===== config.mk =====
export PLATFORM = asap7
export DESIGN_NAME = bit_serializer
export DESIGN_NICKNAME = d
export VERILOG_FILES = /design/src/rtl/bit_serializer_pkg.sv /design/src/rtl/bit_serializer.sv
export SDC_FILE = /design/constraint.sdc
export NUM_CORES = 1
export LEC_CHECK = 0
export BUFFER_PORTS_ARGS = -buffer_cell BUFx4_ASAP7_75t_R
export CAP_MARGIN = 20
export CORE_MARGIN = 1.5
export CORE_UTILIZATION = 35
export CORNER = TC
export DETAILED_ROUTE_END_ITERATION = 8
export HOLD_SLACK_MARGIN = 12.0
export PLACE_DENSITY = 0.53
export SYNTH_ARGS = -nofsm -noshare
export SYNTH_HDL_FRONTEND = slang
export SYNTH_SLANG_ARGS = --single-unit

===== constraint.sdc =====
# times in ps, capacitances in fF
create_clock -name clk -period 680 [get_ports clk]
set_clock_uncertainty 10 [all_clocks]
set_input_delay 136 -clock clk [delete_from_list [all_inputs] [get_ports clk]]
set_output_delay 136 -clock clk [all_outputs]
set_load 1 [all_outputs]

===== src/rtl/bit_serializer_pkg.sv =====
// Shared definitions for the bit serializer: one-hot state encoding and the
// frame parity helper used to build parity_tag.
package bit_serializer_pkg;

    typedef enum logic [2:0] {
        ST_IDLE  = 3'b001,
        ST_SHIFT = 3'b010,
        ST_GAP   = 3'b100
    } state_t;

    localparam int MAX_WIDTH = 64;

    // The zero count's parity follows from the one count's parity and the word width.
    function automatic logic [1:0] parityTag(input logic [MAX_WIDTH-1:0] word, input int width);
        logic onesOdd;
        onesOdd = ^word;
        return {onesOdd ^ width[0], onesOdd};
    endfunction

endpackage


===== src/rtl/bit_serializer.sv =====
// Parallel-to-serial front end: takes a WIDTH-bit word over valid/ready and
// emits it one bit per clock with frame markers and a parity tag.
module bit_serializer
    import bit_serializer_pkg::*;
#(
    parameter int WIDTH      = 8,
    parameter bit MSB_FIRST  = 1'b1,
    parameter int GAP_CYCLES = 1
) (
    input  logic             clk,
    input  logic             reset,
    input  logic [WIDTH-1:0] din,
    input  logic             din_valid,
    output logic             din_ready,
    input  logic             flush,
    output logic             dataout,
    output logic             dout_valid,
    output logic             frame_start,
    output logic             frame_end,
    output logic [1:0]       parity_tag,
    output logic             busy
);

    localparam int CW = $clog2(WIDTH);
    localparam int GW = (GAP_CYCLES > 1) ? $clog2(GAP_CYCLES) : 1;
    localparam logic [CW-1:0] CNT_LOAD = CW'(WIDTH - 1);
    localparam logic [GW-1:0] GAP_LOAD = (GAP_CYCLES > 0) ? GW'(GAP_CYCLES - 1) : '0;

    state_t           r_state;
    logic [WIDTH-1:0] r_shift;
    logic [CW-1:0]    r_cnt;
    logic [GW-1:0]    r_gcnt;
    logic             r_dataout;
    logic             r_doutValid;
    logic             r_frameStart;
    logic [1:0]       r_parityTag;

    logic             w_lastBit;
    logic             w_dinReady;
    logic             w_accept;
    logic             w_firstBit;
    logic             w_nextBit;
    logic [WIDTH-1:0] w_loadShift;
    logic [WIDTH-1:0] w_stepShift;

    assign w_lastBit  = (r_state == ST_SHIFT) && (r_cnt == '0);
    assign w_dinReady = !flush && ((r_state == ST_IDLE) || (w_lastBit && (GAP_CYCLES == 0)));
    assign w_accept   = din_valid && w_dinReady;

    // The shift register always holds the bits still to be sent, aligned so the
    // next one sits at the outgoing end.
    assign w_firstBit  = MSB_FIRST ? din[WIDTH-1] : din[0];
    assign w_loadShift = MSB_FIRST ? (din << 1) : (din >> 1);
    assign w_nextBit   = MSB_FIRST ? r_shift[WIDTH-1] : r_shift[0];
    assign w_stepShift = MSB_FIRST ? (r_shift << 1) : (r_shift >> 1);

    // Accept can only win in IDLE or on the last bit with no gap, so it is
    // checked ahead of the per-state behaviour; flush overrides everything.
    always_ff @(posedge clk or posedge reset) begin
        if (reset) begin
            r_state      <= ST_IDLE;
            r_shift      <= '0;
            r_cnt        <= '0;
            r_gcnt       <= '0;
            r_dataout    <= 1'b0;
            r_doutValid  <= 1'b0;
            r_frameStart <= 1'b0;
            r_parityTag  <= 2'b00;
        end else if (flush) begin
            r_state      <= ST_IDLE;
            r_dataout    <= 1'b0;
            r_doutValid  <= 1'b0;
            r_frameStart <= 1'b0;
        end else if (w_accept) begin
            r_state      <= ST_SHIFT;
            r_shift      <= w_loadShift;
            r_cnt        <= CNT_LOAD;
            r_dataout    <= w_firstBit;
            r_doutValid  <= 1'b1;
            r_frameStart <= 1'b1;
            r_parityTag  <= parityTag(MAX_WIDTH'(din), WIDTH);
        end else begin
            case (r_state)
                ST_IDLE: begin
                    r_state <= ST_IDLE;
                end
                ST_SHIFT: begin
                    if (r_cnt != '0) begin
                        r_shift      <= w_stepShift;
                        r_dataout    <= w_nextBit;
                        r_cnt        <= r_cnt - 1'b1;
                        r_frameStart <= 1'b0;
                    end else begin
                        r_state      <= (GAP_CYCLES > 0) ? ST_GAP : ST_IDLE;
                        r_gcnt       <= GAP_LOAD;
                        r_dataout    <= 1'b0;
                        r_doutValid  <= 1'b0;
                        r_frameStart <= 1'b0;
                    end
                end
                ST_GAP: begin
                    if (r_gcnt == '0) begin
                        r_state <= ST_IDLE;
                    end else begin
                        r_gcnt <= r_gcnt - 1'b1;
                    end
                end
                default: begin
                    r_state <= ST_IDLE;
                end
            endcase
        end
    end

    assign din_ready   = w_dinReady;
    assign frame_end   = w_lastBit;
    assign dataout     = r_dataout;
    assign dout_valid  = r_doutValid;
    assign frame_start = r_frameStart;
    assign parity_tag  = r_parityTag;
    assign busy        = (r_state != ST_IDLE);

endmodule

# == Word level (Yosys, flattened, before mapping) ==
# Index checks and enable logic that the tools add are counted.
# totals
output_inout_bits,8
inputBits,12
reg_bits,19
word_cells,60
# op_classes
addsub,2
bitwise,2
eq_ne,8
n_reduce_logical,16
mux,24
# ops
operator,n
XOR reduction 64 bit,1
2-to-1 mux 8 bit,3
2-to-1 mux 3 bit,7
2-to-1 mux 1 bit,12
"!= test 4 bit, second input constant",2
case mux 3 bit (2 select lines),1
AND reduction 2 bit,3
nonzero test 2 bit,3
nonzero test 3 bit,2
AND reduction 4 bit,1
"== test 3 x 1 -> 1 bit, second input constant",1
"== test 3 x 2 -> 1 bit, second input constant",1
"== test 3 bit, second input constant",1
logical AND 1 bit,3
zero test 3 bit,1
"!= test 3 x 1 -> 1 bit, second input constant",1
"!= test 3 bit, second input constant",1
AND reduction 3 bit,1
"subtractor 3 x 1 -> 3 bit, second input constant",1
"!= test 2 bit, second input constant",1
inverter 1 bit,2
case mux 1 bit (2 select lines),1
zero test 1 bit,1
"subtractor 1 bit, second input constant",1

# == Longest topological paths before layout ==
# Gate-level depths: netlist of the first run.
# depth
word_depth,5
ltp_mapped,6

# == Least setup slack after synthesis of the first run ==
# OpenSTA, ideal clock, no wires.
# synth_timing
path_kind,input to output
from,in flush
to,out din_ready
required_time_ps,534.0
setup_slack_ps,388.9
t_arrival_ps,145.1
stages,1
path_cell_list,NOR2x1
# synth_between
elab_chain_len,2
# synth_rtl
element,line,source
"start, declared",bit_serializer.sv:15,"input logic flush,"
zero test 1 bit,bit_serializer.sv:47,assign w_dinReady = !flush && ((r_state == ST_IDLE) || (w_lastBit && (GAP_CYCLES == 0)));
logical AND 1 bit,bit_serializer.sv:47,
"end, declared",bit_serializer.sv:14,"output logic din_ready,"
# No other way between the ends.

# == Final worst setup path of the first run ==
# layout_timing
from,reg r_state[2]
to,out frame_end
# layout_between
elab_chain_len,2
# layout_rtl
element,line,source
"start, declared",bit_serializer.sv:29,state_t r_state;
"start signal, assigned",bit_serializer.sv:94,r_state <= (GAP_CYCLES > 0) ? ST_GAP : ST_IDLE;
== test 3 x 2 -> 1 bit,bit_serializer.sv:46,assign w_lastBit = (r_state == ST_SHIFT) && (r_cnt == '0);
logical AND 1 bit,bit_serializer.sv:46,
"end, declared",bit_serializer.sv:19,"output logic frame_end,"
# No other way between the ends.

==> qor.yml, run 1 <==
outcome:
  status: "finished, final reports clean"
detailed_routing:
  vias: 1014
  drt-initial-drc-count: 9
  dr.pass1.iters: 2
  wl_um: 285
  antenna_left: 0
  post_drt_wl_per_cell_um: 1.592
  vias_per_cell: 5.665
  post-route-drc-count: 0
final_layout:
  num_antenna_cells: 0
  drive_gt1_share_pct: 39.69
  area_growth_pct: 23.11
  final_common_cell: "BUFx4"
  final_nets: 144
  stdcell_count: 179
  final_cell_mix: "BUFx4, DFFASRHQNx1, TIEHIx1"
  fin_util_pct: 44.40
  design_area_sq_um: 18.95
sta:
  rsz0062_at_grt: "false"
  max_freq_mhz: 2608
  worst_slack_ps: 296.5
  drv_slew: 0
  period_minus_slack_ps: 383.5
  hold_violations: 0
  fin_crit_sh_pct: 56.40
  finalSetupViolations: 0
  maxSlewHeadroom_pct: 50.58
  tns_ps: 0
  tightestPinTransition_ps: 158.2
  hold_ws_ps: 53.26
clocking:
  ctsHoldBuffers: 0
  clk_latency_ps: 45
  cts_buffer_depth: 2
  clk_pin_slew_ps: 32
  tritoncts: "done"
  cts-resized-gates: 0
  clock_sinks: 17
  cts.htree.levels: 1
  cts_buffers: 3
  postCtsSetupRepairBufs: 0
  root_buffer: "BUFx2"
setup_path:
  worst-path-buf-inv: 1
  worstSetupEndpointType: "output pin"
  path_cells: "AND2x2 -> AND3x1 -> BUFx4"
  required_ps: 534
  cp_max_fo: 8
  critPathLaunchType: "register"
  path_class: "reg -> out"
  crit_family: "flip-flops"
  cp_slowest_cell: "DFFASRHQNx1"
  arrival_ps: 237
  slowest_delay_ps: 87
place:
  numPortBuffers: 19
  dpl.cell_count: 175
  dpl_cell_area_sq_um: 18.53
  globalplace.congestion: 0.4779
  place_ws_ps: 330.9
  dp_hpwl_um: 211.9
die:
  dieArea_sq_um: 92.78
  die_height_um: 9.632
  die_x_um: 9.632
  start_util_pct: 36.06
  rows: 24
  core_area_sq_um: 42.69
  io_pins: 20
yosys:
  yosys.cell_types.count: 30
  ys_ff_latch: 17
  ys_seq_area_share_pct: 41.86
  synth_compound_area_share_pct: 19.70
  synth_area_leaders: "DFFASRHQNx1, AOI211x1, XNOR2x2"
  synthAdderAreaFrac_pct: 0
  synthSimpleGateAreaFrac_pct: 21.78
  synth_xor_area_share_pct: 7.292
  syn-cell-area_sq_um: 15.40
  synth_warnings: 1
  avgSynthCellArea_sq_um: 0.1540
  netlist_instances: 100
  synth_comb_area_leader: "simple AND/OR/NAND/NOR gates"
  synth_top_area_share_pct: 41.86
  synth_top_area_cell: "DFFASRHQNx1"
power:
  power.leakage_nw: 12.48
  vdd_ir_drop_max_uv: 983.7
  power_density_mw_per_mm2: 4217
  p_total_mw: 0.07993
global_route:
  track_usage_pct: 3.974
  grt_max_degree: 18
  grt_pass1_wl_um: 462
  grt_pass1_vias: 1002
  overflow: 0
job:
  cap_violations: 0
min_path:
  worst_hold_path_type: "reg -> reg"
[area by class of cell]
| class | instances | area [sq um] |
|---|---|---|
| Fill cell | 228 | 23.74 |
| Clock buffer | 4 | 0.4228 |
| Timing Repair Buffer | 19 | 1.939 |
| Sequential cell | 17 | 6.444 |
| Tie cell | 17 | 0.7436 |
| Tap cell | 48 | 1.400 |
| Inverter | 10 | 0.4957 |
| Multi-Input combinational cell | 64 | 7.509 |
[sequential cells by signal (all words and copies together), names as in the netlist]
register	cells
dataout	1
r_state	3
r_cnt	3
parity_tag	1
r_shift	7
frame_start	1
dout_valid	1
[path summary, 6_finish.rpt]
path	start	end	slack, ps	cells past startpoint
min in group asynchronous	reset	dout_valid	121	2
worst max-delay path	r_state[2]	frame_end	297	3
worst max register to register	r_state[2]	r_shift[5]	410	4
max in group asynchronous	reset	r_state[0]	472	2
worst min-delay path	r_cnt[2]	r_cnt[2]	53	1
worst min register to register	r_cnt[2]	r_cnt[2]	53	1
[synth_stat cells (all sizes together)]
| cell | number |
|---|---|
| AO21 | 7 |
| NAND2 | 5 |
| AO32 | 1 |
| OR2 | 3 |
| XOR2 | 1 |
| AOI211 | 6 |
| OA22 | 1 |
| OA21 | 5 |
| AO221 | 1 |
| AND3 | 4 |
| AND2 | 3 |
| OAI21 | 2 |
| DFFASRHQN | 17 |
| AND4 | 8 |
| OR4 | 1 |
| AOI21 | 1 |
| TIEHI | 1 |
| AND5 | 1 |
| NOR2 | 5 |
| NAND3 | 1 |
| OR3 | 2 |
| BUF | 8 |
| INV | 10 |
| XNOR2 | 6 |
[where the power goes]
group          switching [mW]  internal, mW  leakage, nW
clock                  0.0100        0.0107        0.512
sequential            0.00379        0.0303         3.00
combinational         0.00985        0.0152         8.97
[kinds of logic after synthesis]
| kind of cell | Yosys count |
|---|---|
| simple gates | 33 |
| compound gates | 24 |
| buf+inv | 18 |
| flops | 17 |
| xor+xnor | 7 |
| other cells | 1 |
[per-layer routing]
metal  GRT usage, %  vias to the layer above  routed length (um)
M3            8.030                       42                 137
M5            1.356                        0                   9
M1                -                      388                   -
M4            1.847                       11                  27
M2            8.107                      573                 110
M6                0                        0                   0
M7                0                        -                   0
Power figures use the tool's default switching activity.
==> run 2: changes to the inputs <==
--- a/config.mk
+++ b/config.mk
@@ -12,7 +12,7 @@
 export CORNER = TC
 export DETAILED_ROUTE_END_ITERATION = 8
 export HOLD_SLACK_MARGIN = 12.0
-export PLACE_DENSITY = 0.53
+export PLACE_DENSITY = 0.55
 export SYNTH_ARGS = -nofsm -noshare
 export SYNTH_HDL_FRONTEND = slang
 export SYNTH_SLANG_ARGS = --single-unit
==> constraint.sdc (replaced) <==
# times in ps, capacitances in fF
create_clock -name clk -period 340 [get_ports clk]
set_clock_uncertainty 10 [all_clocks]
set_input_delay 68 -clock clk [delete_from_list [all_inputs] [get_ports clk]]
set_output_delay 68 -clock clk [all_outputs]
set_load 1 [all_outputs]
==> qor.yml, run 2 (synthesis results as in run 1) <==
setup_path:
  worstSetupEndpointType: "output pin"
  arrival_ps: 234  # -3 ps
  regToRegSetupSlack_ps: 72  # -338 ps
  cp_max_fo: 8  # unchanged
  path_class: "reg -> out"
  required_ps: 262  # -272 ps
  critPathLaunchType: "register"
final_layout:
  final_cell_mix: "BUFx4, DFFASRHQNx1, TIEHIx1"
  final_common_cell: "BUFx4"
  largest_reg_flops: 7  # unchanged
  biggestRegsByFlops: "r_shift (7), r_cnt (3), r_state (3)"
  final_nets: 145  # +0.69%
  max_flop_register: "r_shift"
  area_growth_pct: 22.83
  num_antenna_cells: 0  # unchanged
  design_area_sq_um: 18.91  # -0.23%
  stdcell_count: 180  # +0.56%
  fillCellCount: 238  # +4.4%
  drive_gt1_share_pct: 40.15  # +0.46 points
clocking:
  postCtsSetupRepairBufs: 0  # unchanged
  cts_buffer_depth: 2  # unchanged
  cts-resized-gates: 0  # unchanged
  clk_latency_ps: 44  # about the same
  root_buffer: "BUFx2"
  clock_sinks: 17  # unchanged
  cts_buffers: 3  # unchanged
  cts.htree.levels: 1  # unchanged
  tritoncts: "done"
  ctsHoldBuffers: 0  # unchanged
  clk_pin_slew_ps: 29  # -3 ps
die:
  io_pins: 20  # unchanged
  die_x_um: 9.632  # unchanged
  rows: 24  # unchanged
  dieArea_sq_um: 92.78  # unchanged
  start_util_pct: 36.06  # unchanged
  core_area_sq_um: 42.69  # unchanged
  die_height_um: 9.632  # unchanged
sta:
  tightestPinTransition_ps: 96.79  # -61.36 ps
  tns_ps: 0  # unchanged
  fin_crit_sh_pct: 91.76
  finalSetupViolations: 0  # unchanged
  hold_violations: 0  # unchanged
  max_freq_mhz: 3205
  maxSlewHeadroom_pct: 69.75  # +19 points
  period_minus_slack_ps: 312.0
  rsz0062_at_grt: "false"
  drv_slew: 0  # unchanged
outcome:
  status: "finished, final reports clean"
global_route:
  grt_pass1_wl_um: 455  # -1.5%
  overflow: 0  # unchanged
  grt_pass1_vias: 973  # -2.9%
  grt_max_degree: 18  # unchanged
  track_usage_pct: 3.984  # +0.0092 points
detailed_routing:
  antenna_left: 0  # unchanged
  post_drt_wl_per_cell_um: 1.533  # -3.7%
  wl_um: 276  # -3.2%
  vias: 979  # -3.5%
  vias_per_cell: 5.439  # -4.0%
  dr.pass1.iters: 3  # +1
  post-route-drc-count: 0  # unchanged
  drt-initial-drc-count: 22  # +13
place:
  dpl.cell_count: 176  # +0.57%
  globalplace.congestion: 0.4752  # -0.56%
  dpl_cell_area_sq_um: 18.62  # +0.47%
  dp_hpwl_um: 218.8  # +3.3%
  numPortBuffers: 19  # unchanged
job:
  cap_violations: 0  # unchanged
power:
  p_total_mw: 0.1489  # +86%
  power_density_mw_per_mm2: 7875  # +87%
  power.leakage_nw: 12.35  # -1.1%
  vdd_ir_drop_max_uv: 1247  # +27%
min_path:
  worst_hold_path_type: "in -> async"
## run 2: changes by cell type in the layout (fill, tap and decap cells not counted)
cell | before | now
BUFx10 | 1 | 0
BUFx2 | 3 | 4
BUFx3 | 0 | 1
## run 2: path summary, 6_finish.rpt
path,startpoint,to,depth (start not counted)
setup / recovery,r_state[2],frame_end,3
hold / removal,reset,frame_start,3
setup reg to reg,r_cnt[0],r_shift[5],4
hold reg to reg,r_cnt[2],r_cnt[2],1
max in group asynchronous,reset,r_state[0],3
min in group clk,din[4],r_shift[5],2
## run 2: area by class of cell
type,instances,area (sq um),area share (%)
tie,17,0.7436,3.932
tap,48,1.400,7.402
inverter,10,0.4957,2.621
clock buffer,4,0.2916,1.542
timing repair buffer,20,2.027,10.72
sequential,17,6.444,34.08
multi-input combinational,64,7.509,39.71
## run 2: worst max-delay path: stages (launching register included)
cell and delay [ps]:
DFFASRHQNx1 86, AND2x2 41, AND3x1 35, BUFx4 28
## run 2: power breakdown
part	internal, mW	switching [mW]
clock network	0.0120	0.0179
logic	0.0307	0.0198
registers	0.0607	0.00773
total	0.103	0.0455
## run 2: per-stage QoR
| step | setup WS (ps) | hold slack, ps | utilization [%] |
|---|---|---|---|
| after detailed placement | 74.86 | 56.35 | 43.61 |
| after global routing | 18.59 | 38.89 | 44.30 |
| final | 28.00 | 38.94 | 44.30 |
| after floorplan | 114.3 | 52.13 | - |
| after CTS | 24.93 | 39.89 | 44.30 |
| after global placement | 74.30 | 54.91 | 43.61 |
## run 2: metal layers
layer | GRT usage (%) | wire length [um] | vias to the layer above
M2 | 8.283 | 111 | 544
M1 | - | - | 390
M7 | 0 | 0 | -
M4 | 1.757 | 23 | 10
M3 | 7.788 | 131 | 35
M6 | 0 | 0 | 0
M5 | 1.636 | 9 | 0
==> run 3: changes to the inputs <==
--- a/config.mk
+++ b/config.mk
@@ -13,6 +13,7 @@
 export DETAILED_ROUTE_END_ITERATION = 8
 export HOLD_SLACK_MARGIN = 12.0
 export PLACE_DENSITY = 0.55
+export RECOVER_POWER = 100
 export SYNTH_ARGS = -nofsm -noshare
 export SYNTH_HDL_FRONTEND = slang
 export SYNTH_SLANG_ARGS = --single-unit
==> qor.yml, run 3 (synthesis results as in run 1) <==
die:
  die_x_um: 9.632  # unchanged
  core_area_sq_um: 42.69  # unchanged
  dieArea_sq_um: 92.78  # unchanged
  io_pins: 20  # unchanged
  start_util_pct: 36.06  # unchanged
  rows: 24  # unchanged
  die_height_um: 9.632  # unchanged
global_route:
  grt_pass1_vias: 973  # unchanged
  track_usage_pct: 3.984  # unchanged
  overflow: 0  # unchanged
  grt_max_degree: 18  # unchanged
  grt_pass1_wl_um: 455  # unchanged
setup_path:
  r2r_start: "r_state[0]"
  r2r-end: "r_shift[5]"
  arrival_ps: 232  # -2 ps
  cp_max_fo: 6  # -2
  crit_cells: 3  # unchanged
  critPathLaunch: "r_cnt[0]"
  required_ps: 262  # about the same
  r2r_cells: 4  # unchanged
  cp_slowest_cell: "DFFASRHQNx1"
  timing.critical_path.mode_cell: "AND3x1"
  regToRegSetupSlack_ps: 61  # -11 ps
  path_cells: "AND3x1 -> AND3x1 -> BUFx4"
  worst-path-buf-inv: 1  # unchanged
  path_class: "reg -> out"
  critPathLaunchType: "register"
  crit_family: "flip-flops"
  endpoint: "frame_end"
  worstSetupEndpointType: "output pin"
  slowest_delay_ps: 88  # about the same
final_layout:
  stdcell_count: 180  # unchanged
  fin_util_pct: 43.68  # -0.61 points
  max_flop_register: "r_shift"
  final_cell_mix: "BUFx4, DFFASRHQNx1, TIEHIx1"
  drive_gt1_share_pct: 38.64  # -1.5 points
  biggestRegsByFlops: "r_shift (7), r_cnt (3), r_state (3)"
  largest_reg_flops: 7  # unchanged
  final_common_cell: "BUFx4"
  design_area_sq_um: 18.65  # -1.4%
  area_growth_pct: 21.12
  num_antenna_cells: 0  # unchanged
  final_nets: 145  # unchanged
sta:
  tightestPinTransition_ps: 135.6  # +38.77 ps
  max_freq_mhz: 3231  # +0.79%
  hold_ws_ps: 41.03  # +2.093 ps
  finalSetupViolations: 0  # unchanged
  rsz0062_at_grt: "false"
  worst_slack_ps: 30.46  # +2.459 ps
  drv_slew: 0  # unchanged
  hold_violations: 0  # unchanged
  tns_ps: 0  # unchanged
  maxSlewHeadroom_pct: 57.64  # -12 points
  period_minus_slack_ps: 309.5  # -2.459 ps
  fin_crit_sh_pct: 91.04  # -0.72 points
place:
  dpl_cell_area_sq_um: 18.62  # unchanged
  place_ws_ps: 74.86  # unchanged
  dpl.cell_count: 176  # unchanged
  globalplace.congestion: 0.4752  # unchanged
  dp_hpwl_um: 218.8  # unchanged
  numPortBuffers: 19  # unchanged
clocking:
  postCtsSetupRepairBufs: 0  # unchanged
  clk_latency_ps: 44  # about the same
  cts_buffers: 3  # unchanged
  root_buffer: "BUFx2"
  ctsHoldBuffers: 0  # unchanged
  clock_sinks: 17  # unchanged
  cts-resized-gates: 0  # unchanged
  cts_buffer_depth: 2  # unchanged
  tritoncts: "done"
  clk_pin_slew_ps: 29  # about the same
  cts.htree.levels: 1  # unchanged
detailed_routing:
  vias: 996  # +1.7%
  vias_per_cell: 5.533  # +1.7%
  wl_um: 285  # +3.3%
  antenna_left: 0  # unchanged
  post-route-drc-count: 0  # unchanged
  drt-initial-drc-count: 26  # +18%
  dr.pass1.iters: 3  # unchanged
  post_drt_wl_per_cell_um: 1.583  # +3.3%
min_path:
  worst_hold_path_type: "in -> reg"
power:
  p_total_mw: 0.1486  # -0.20%
  vdd_ir_drop_max_uv: 1246  # about the same
  power_density_mw_per_mm2: 7970  # +1.2%
  power.leakage_nw: 12.09  # -2.1%
job:
  cap_violations: 0  # unchanged
outcome:
  status: "finished, final reports clean"
-- run 3: area by class of cell --
class / count / area [sq um]
sequential: 17 / 6.444
clock buffer: 4 / 0.2916
timing repair buffer: 20 / 2.012
multi-input combinational: 64 / 7.275
inverter: 10 / 0.4811
tap: 48 / 1.400
fill: 242 / 24.04
tie: 17 / 0.7436
-- run 3: how the worst min path moves through the flow --
stage	from	end	slack, ps	depth (start not counted)
2_1_floorplan	r_cnt[2]	r_cnt[2]	52	1
3_3_place_gp	r_cnt[2]	r_cnt[2]	55	1
3_5_place_dp	r_cnt[2]	r_cnt[2]	56	1
4_1_cts	din[4]	r_shift[5]	40	2
5_1_grt	din[6]	r_shift[7]	39	2
6_report	din[4]	r_shift[5]	41	2
-- run 3: routing by layer --
metal,vias up,global-route usage [%],routed length (um),part of all wire [%]
M7,-,0,0,0
M6,0,0,0,0
M5,0,1.636,9,3.2
M4,10,1.757,23,8.1
M3,40,7.788,136,48
M2,556,8.283,115,40
M1,390,-,-,-
-- run 3: power breakdown --
group          internal [mW]  total (mW)  switching [mW]
Sequential            0.0607      0.0683         0.00763
Combinational         0.0305      0.0502          0.0197
Clock                 0.0120      0.0301          0.0181
